**config.mk**
```make
export PLATFORM = asap7
export DESIGN_NAME = dll_mode_sequencer
export DESIGN_NICKNAME = d
export VERILOG_FILES = /design/src/rtl/dll_mode_sequencer.sv
export SDC_FILE = /design/constraint.sdc
export NUM_CORES = 1
export LEC_CHECK = 0
export BUFFER_PORTS_ARGS = -buffer_cell BUFx2_ASAP7_75t_R
export CAP_MARGIN = 25
export CORE_ASPECT_RATIO = 1.25
export CORE_UTILIZATION = 45
export CORNER = BC
export CTS_BUF_LIST = BUFx4_ASAP7_75t_R
export DETAILED_ROUTE_END_ITERATION = 7
export PLACE_DENSITY = 0.82
export SLEW_MARGIN = 20
export SYNTH_ARGS = -nofsm -noshare
export SYNTH_HDL_FRONTEND = slang
export SYNTH_SLANG_ARGS = --single-unit
```
**constraint.sdc**
```tcl
# times in ps, capacitances in fF
create_clock -name clk -period 283 [get_ports clk]
set_clock_uncertainty 5 [all_clocks]
set_input_delay 0 -clock clk [delete_from_list [all_inputs] [get_ports clk]]
set_output_delay 0 -clock clk [all_outputs]
set_load 2 [all_outputs]
```
**src/rtl/dll_mode_sequencer.sv**
```systemverilog
// DDR4 DLL-mode / clock-switch sequencer: moves masked ranks between DLL-on/fast and DLL-off/slow.
// Optional build macro ZQ_AFTER_DLL_EN adds a ZQCL + tZQoper wait at the end of the DLL-on path.
module dll_mode_sequencer #(
   parameter int ADDR_WIDTH = 17,
   parameter int BANK_WIDTH = 2,
   parameter int BG_WIDTH   = 2,
   parameter int NUM_RANKS  = 1,
   parameter int WAIT_W     = 12,
   parameter int T_PRE      = 5,
   parameter int T_MOD      = 24,
   parameter int T_CKSRE    = 300,
   parameter int T_CKSRX    = 300,
   parameter int T_XS       = 1000,
   parameter int T_DLLK     = 256,
   parameter int T_ZQOPER   = 128
) (
   input  logic                      clk,
   input  logic                      rst,
   input  logic                      req_valid,
   input  logic                      req_dll_on,
   input  logic [NUM_RANKS-1:0]      req_rank,
   input  logic [13:0]               mr0_value,
   input  logic [13:0]               mr1_value,
   output logic                      req_ready,
   output logic                      busy,
   output logic                      done,
   output logic                      dll_on,
   output logic                      clk_sel,
   output logic [7:0]                mc_ACT_n,
   output logic [ADDR_WIDTH*8-1:0]   mc_ADR,
   output logic [BANK_WIDTH*8-1:0]   mc_BA,
   output logic [BG_WIDTH*8-1:0]     mc_BG,
   output logic [NUM_RANKS*8-1:0]    mc_CS_n,
   output logic [NUM_RANKS*8-1:0]    mc_CKE
);

   typedef enum logic [3:0] {
      IDLE, PREA, W_PRE, MRS1, W_MOD, SRE, W_CKSRE, CLKSW,
      W_CKSRX, SRX, W_XS, MRS0, W_DLLK, ZQCL, W_ZQ, DONE
   } state_t;

   state_t                    r_state, w_nstate;
   logic [WAIT_W-1:0]         r_wait, w_wait_load;
   logic                      w_wait_done;
   logic                      r_tgt;
   logic [NUM_RANKS-1:0]      r_rank;
   logic                      r_dll_on, r_clk_sel;
   logic                      w_accept;

   logic                      w_cmd, w_cke_low;
   logic [ADDR_WIDTH-1:0]     w_adr;
   logic [BANK_WIDTH-1:0]     w_ba;
   logic [BG_WIDTH-1:0]       w_bg;

   logic [ADDR_WIDTH*8-1:0]   w_adr_slots, r_adr_slots;
   logic [BANK_WIDTH*8-1:0]   w_ba_slots, r_ba_slots;
   logic [BG_WIDTH*8-1:0]     w_bg_slots, r_bg_slots;
   logic [NUM_RANKS*8-1:0]    w_cs_slots, r_cs_slots;
   logic [NUM_RANKS*8-1:0]    w_cke_slots, r_cke_slots;

   assign req_ready   = (r_state == IDLE);
   assign busy        = (r_state != IDLE) && (r_state != DONE);
   assign done        = (r_state == DONE);
   assign dll_on      = r_dll_on;
   assign clk_sel     = r_clk_sel;
   assign mc_ACT_n    = 8'hFF;
   assign mc_ADR      = r_adr_slots;
   assign mc_BA       = r_ba_slots;
   assign mc_BG       = r_bg_slots;
   assign mc_CS_n     = r_cs_slots;
   assign mc_CKE      = r_cke_slots;

   assign w_accept    = req_valid && req_ready;
   assign w_wait_done = (r_wait == '0);

   // Next state and the wait count to load when a wait state is entered
   always_comb begin
      w_nstate    = r_state;
      w_wait_load = '0;
      case (r_state)
         IDLE:    if (req_valid)
                     w_nstate = ((req_dll_on == r_dll_on) || (req_rank == '0)) ? DONE : PREA;
         PREA:    w_nstate = W_PRE;
         W_PRE:   if (w_wait_done) w_nstate = r_tgt ? SRE : MRS1;
         MRS1:    w_nstate = W_MOD;
         W_MOD:   if (w_wait_done) w_nstate = r_tgt ? MRS0 : SRE;
         SRE:     w_nstate = W_CKSRE;
         W_CKSRE: if (w_wait_done) w_nstate = CLKSW;
         CLKSW:   w_nstate = W_CKSRX;
         W_CKSRX: if (w_wait_done) w_nstate = SRX;
         SRX:     w_nstate = W_XS;
         W_XS:    if (w_wait_done) w_nstate = r_tgt ? MRS1 : DONE;
         MRS0:    w_nstate = W_DLLK;
`ifdef ZQ_AFTER_DLL_EN
         W_DLLK:  if (w_wait_done) w_nstate = ZQCL;
`else
         W_DLLK:  if (w_wait_done) w_nstate = DONE;
`endif
         ZQCL:    w_nstate = W_ZQ;
         W_ZQ:    if (w_wait_done) w_nstate = DONE;
         DONE:    w_nstate = IDLE;
         default: w_nstate = IDLE;
      endcase
      case (w_nstate)
         W_PRE:   w_wait_load = WAIT_W'(T_PRE);
         W_MOD:   w_wait_load = WAIT_W'(T_MOD);
         W_CKSRE: w_wait_load = WAIT_W'(T_CKSRE);
         W_CKSRX: w_wait_load = WAIT_W'(T_CKSRX);
         W_XS:    w_wait_load = WAIT_W'(T_XS);
         W_DLLK:  w_wait_load = WAIT_W'(T_DLLK);
         W_ZQ:    w_wait_load = WAIT_W'(T_ZQOPER);
         default: w_wait_load = '0;
      endcase
   end

   // Command decode for the current state; A[AW-1:AW-3] = RAS/CAS/WE
   always_comb begin
      w_cmd     = 1'b0;
      w_cke_low = 1'b0;
      w_adr     = '0;
      w_ba      = '0;
      w_bg      = '0;
      case (r_state)
         PREA: begin
            w_cmd                   = 1'b1;
            w_adr[10]               = 1'b1;
            w_adr[ADDR_WIDTH-1 -: 3] = 3'b010;
         end
         MRS1: begin
            w_cmd                   = 1'b1;
            w_adr[13:0]             = (mr1_value & 14'h3FFE) | {13'b0, r_tgt};
            w_adr[ADDR_WIDTH-1 -: 3] = 3'b000;
            w_ba                    = BANK_WIDTH'(1);
         end
         MRS0: begin
            w_cmd                   = 1'b1;
            w_adr[13:0]             = mr0_value | 14'h0100;
            w_adr[ADDR_WIDTH-1 -: 3] = 3'b000;
         end
         SRE: begin
            w_cmd                   = 1'b1;
            w_cke_low               = 1'b1;
            w_adr[ADDR_WIDTH-1 -: 3] = 3'b001;
         end
         W_CKSRE, CLKSW, W_CKSRX: w_cke_low = 1'b1;
         ZQCL: begin
            w_cmd                   = 1'b1;
            w_adr[10]               = 1'b1;
            w_adr[ADDR_WIDTH-1 -: 3] = 3'b110;
         end
         default: ;
      endcase
   end

   // Expand to 8 slots per bit; a command lives in slots [1:0], other slots deselect
   always_comb begin
      w_adr_slots = '1;
      w_ba_slots  = '0;
      w_bg_slots  = '0;
      w_cs_slots  = '1;
      w_cke_slots = '1;
      for (int s = 0; s < 8; s++) begin
         for (int b = 0; b < ADDR_WIDTH; b++)
            w_adr_slots[b*8+s] = (w_cmd && s < 2) ? w_adr[b] : 1'b1;
         for (int b = 0; b < BANK_WIDTH; b++)
            w_ba_slots[b*8+s]  = w_cmd && (s < 2) && w_ba[b];
         for (int b = 0; b < BG_WIDTH; b++)
            w_bg_slots[b*8+s]  = w_cmd && (s < 2) && w_bg[b];
         for (int r = 0; r < NUM_RANKS; r++) begin
            w_cs_slots[r*8+s]  = !(w_cmd && (s < 2) && r_rank[r]);
            w_cke_slots[r*8+s] = !(w_cke_low && r_rank[r]);
         end
      end
   end

   always_ff @(posedge clk) begin
      if (rst) begin
         r_state     <= IDLE;
         r_wait      <= '0;
         r_tgt       <= 1'b1;
         r_rank      <= '0;
         r_dll_on    <= 1'b1;
         r_clk_sel   <= 1'b0;
         r_adr_slots <= '0;
         r_ba_slots  <= '0;
         r_bg_slots  <= '0;
         r_cs_slots  <= '1;
         r_cke_slots <= '1;
      end else begin
         r_state     <= w_nstate;
         r_adr_slots <= w_adr_slots;
         r_ba_slots  <= w_ba_slots;
         r_bg_slots  <= w_bg_slots;
         r_cs_slots  <= w_cs_slots;
         r_cke_slots <= w_cke_slots;
         if (w_nstate != r_state)
            r_wait <= w_wait_load;
         else if (!w_wait_done)
            r_wait <= r_wait - 1'b1;
         // An empty mask moves no rank, so the reported mode must not move either
         if (w_accept) begin
            r_rank <= req_rank;
            r_tgt  <= (req_rank == '0) ? r_dll_on : req_dll_on;
         end
         if (r_state == CLKSW)
            r_clk_sel <= ~r_tgt;
         if ((w_nstate == DONE) && (r_state != IDLE))
            r_dll_on <= r_tgt;
      end
   end

endmodule

```
==> flow_summary.yaml <==
clock_tree:
  cts_resized: 0
  numCtsBuffers: 5
  clockRootBuffer: "BUFx4"
  path_clk_slew_ps: 20
  postCtsSetupBuffers: 0
  h-tree-depth: 2
  cts.path.max_buffers: 2
  cts_num_sinks: 41
  cts_tree: "built"
  clk_latency_ps: 43
sta:
  setup_ws_ps: 28.8
  setup_viol: 0
  period_share_pct: 89.8
  rsz0062_at_grt: "false"
  report.final.slew_viol_count: 0
  min_period_ps: 254
  fmax_mhz: 3930
  relSlewSlack_pct: 59.3
  fin_setup_tns_ps: 0
  hold_viol_final: 0
  tightest_slew_ps: 130
synth:
  synth_area_sq_um: 47.1
  ys_seq_elements: 41
  ys_types: 33
  synth_area_leaders: "BUFx2 29%, DFFHQNx1 25%, OA21x2 5.8%, AND3x1 5.4%, AND2x2 5.2%"
  ys.warnings.count: 1
  ys_seq_area_share_pct: 25.4
  yosys.area.top_type: "BUFx2"
  synth_cells: 458
  synth_top_area_share_pct: 28.9
  synth.avg_cell_area_sq_um: 0.103
pwr:
  clockPowerShare_pct: 9.4
  p_sw_uw: 609
  p_int_uw: 827
  sw_frac_of_total_pct: 42.4
  seqPwrFrac_pct: 24.8
  vdd_drop_max_v: 0.00764
  combPwrFrac_pct: 65.8
  power_density_nw_per_um2: 26200
  leakagePower_uw: 0.0331
routing:
  wl_per_cell_microns: 1.69
  viasPerCell: 5.84
  drc: 0
  dr.pass1.iters: 3
  vias: 3621
  initialDrtViolationCount: 41
  wl_mm: 1.05
  ant_nets: 0
worst_setup_path:
  start_kind: "register"
  crit_type: "reg2reg"
  path_max_fanout: 6
  required_ps: 320
  worstSetupEndpointType: "register"
  critPathArrivalTime_ps: 291
layout:
  area_growth_pct: 16.2
  stdcell_count: 620
  layout_common_cells: "209 x BUFx2, 41 x DFFHQNx1, 31 x INVx1"
  final_common_cell: "BUFx2"
  final_core_util_pct: 52.9
  nNetsFinal: 568
  antenna_cells: 0
  fillers: 548
  layout-drive-gt1-share_pct: 56.5
floorplan:
  rows: 42
  ios: 230
  die_h_microns: 13.4
  initial_core_util_pct: 45.5
  die_w_microns: 11.2
  die_area_sq_um: 150
  core_area_sq_um: 103
placement:
  globalplace.congestion: 0.550
  hpwl_microns: 866
  placedCellCount: 585
  pre_cts_slack_ps: 30.3
  port_buffers: 183
worst_hold_path:
  hp-class: "in2reg"
global_routing:
  first_global_vias: 3454
  grt_max_degree: 103
  grt.overflow.total: 0
  grt_usage_pct: 7.98
  grt_pass1_wl_mm: 1.57
run:
  cap_viol_max_count: 0
run_status:
  status: "finished, final reports clean"
==> worst paths after layout <==
kind	startpoint	end	slack [ps]	cells after the start
max	r_wait[1]$_SDFFE_PP0P_	r_wait[5]$_SDFFE_PP0P_	29	7
min	mr1_value[12]	mc_ADR[97]$_SDFF_PP0_	1	5
max reg2reg	r_wait[1]$_SDFFE_PP0P_	r_wait[5]$_SDFFE_PP0P_	29	7
min reg2reg	r_wait[11]$_SDFFE_PP0P_	r_wait[10]$_SDFFE_PP0P_	45	2
==> critical path, cell delays in order, from the launching register on <==
cell	delay, ps
DFFHQNx1	51
AND4x1	40
AND5x1	38
NOR3x1	14
OR4x2	36
OA211x2	31
OA21x2	19
OA21x2	16
==> through the flow <==
| stage | total power (uW) | hold slack, ps | cell area (sq um) |
|---|---|---|---|
| after global placement | 1290 | 18.3 | 51.5 |
| after global routing | 1490 | 0.229 | 54.7 |
| after detailed placement | 1290 | 18.4 | 51.5 |
| after CTS | 1440 | 0.735 | 54.4 |
| after floorplan | 1220 | 6.08 | 49.0 |
| final | 1440 | 1.26 | 54.7 |
==> state kept, by name, indices dropped and copies added (netlist names) <==
signal	flops
mc_CS_n	1
r_tgt	1
r_wait	12
mc_CKE	1
mc_BA	1
r_rank	1
r_state	4
dll_on	1
clk_sel	1
mc_ADR	18
==> repair_timing <==
action,CTS,global route
hold buffers,26,0
setup endpoints to repair,0,0
hold endpoints to repair,23,0
==> power groups by stage <==
stage	combinational, uW	sequential (uW)	clock, uW
floorplan	865	355	0
global placement	924	364	0
detailed placement	929	365	0
CTS	944	356	137
global route	984	359	145
finish	945	356	135
==> cell families after synthesis <==
group                  synth area share [%]
AND/OR/NAND/NOR                        21.4
buffers and inverters                  32.7
XOR/XNOR                               3.06
other                                 0.186
flip-flops                             25.4
AO/OA/AOI/OAI                          17.2
==> layout make-up <==
| type | instances | area [sq um] | share of cell area (%) |
|---|---|---|---|
| clock buffer | 5 | 0.510 | 0.932 |
| clock inverter | 3 | 0.510 | 0.932 |
| inverter | 32 | 1.41 | 2.58 |
| multi-input combinational | 193 | 19.7 | 35.9 |
| sequential | 41 | 12.0 | 21.8 |
| tap | 84 | 2.45 | 4.47 |
| tie | 44 | 1.92 | 3.52 |
| timing repair buffer | 218 | 16.3 | 29.8 |
==> cell usage after synthesis <==
cell / count
TIEHIx1: 1
OR4x1: 2
AND4x1: 6
AND3x1: 29
AND4x2: 1
INVx1: 32
AND2x2: 28
DFFHQNx1: 41
AO32x1: 3
NAND2x1: 9
OR4x2: 1
AND5x1: 3
AOI221x1: 1
OAI21x1: 3
BUFx2: 187
XNOR2x2: 7
AO21x1: 25
TIELOx1: 1
AO22x1: 1
NOR3x1: 2
OA211x2: 6
BUFx3: 1
OA31x2: 1
NAND3x1: 3
OR5x1: 1
OA21x2: 27
BUFx6f: 2
AOI21x1: 6
AOI211x1: 3
OR2x2: 3
OR3x1: 7
NOR2x1: 13
XOR2x2: 2
==> metal layers <==
layer	vias up	track usage [%]	routed length, microns
M1	1427	-	-
M2	1756	14.8	327
M3	330	16.2	470
M4	108	3.90	162
M5	0	4.14	87
M6	0	0	0
M7	-	0	0
(Power assumes the default switching activity.)
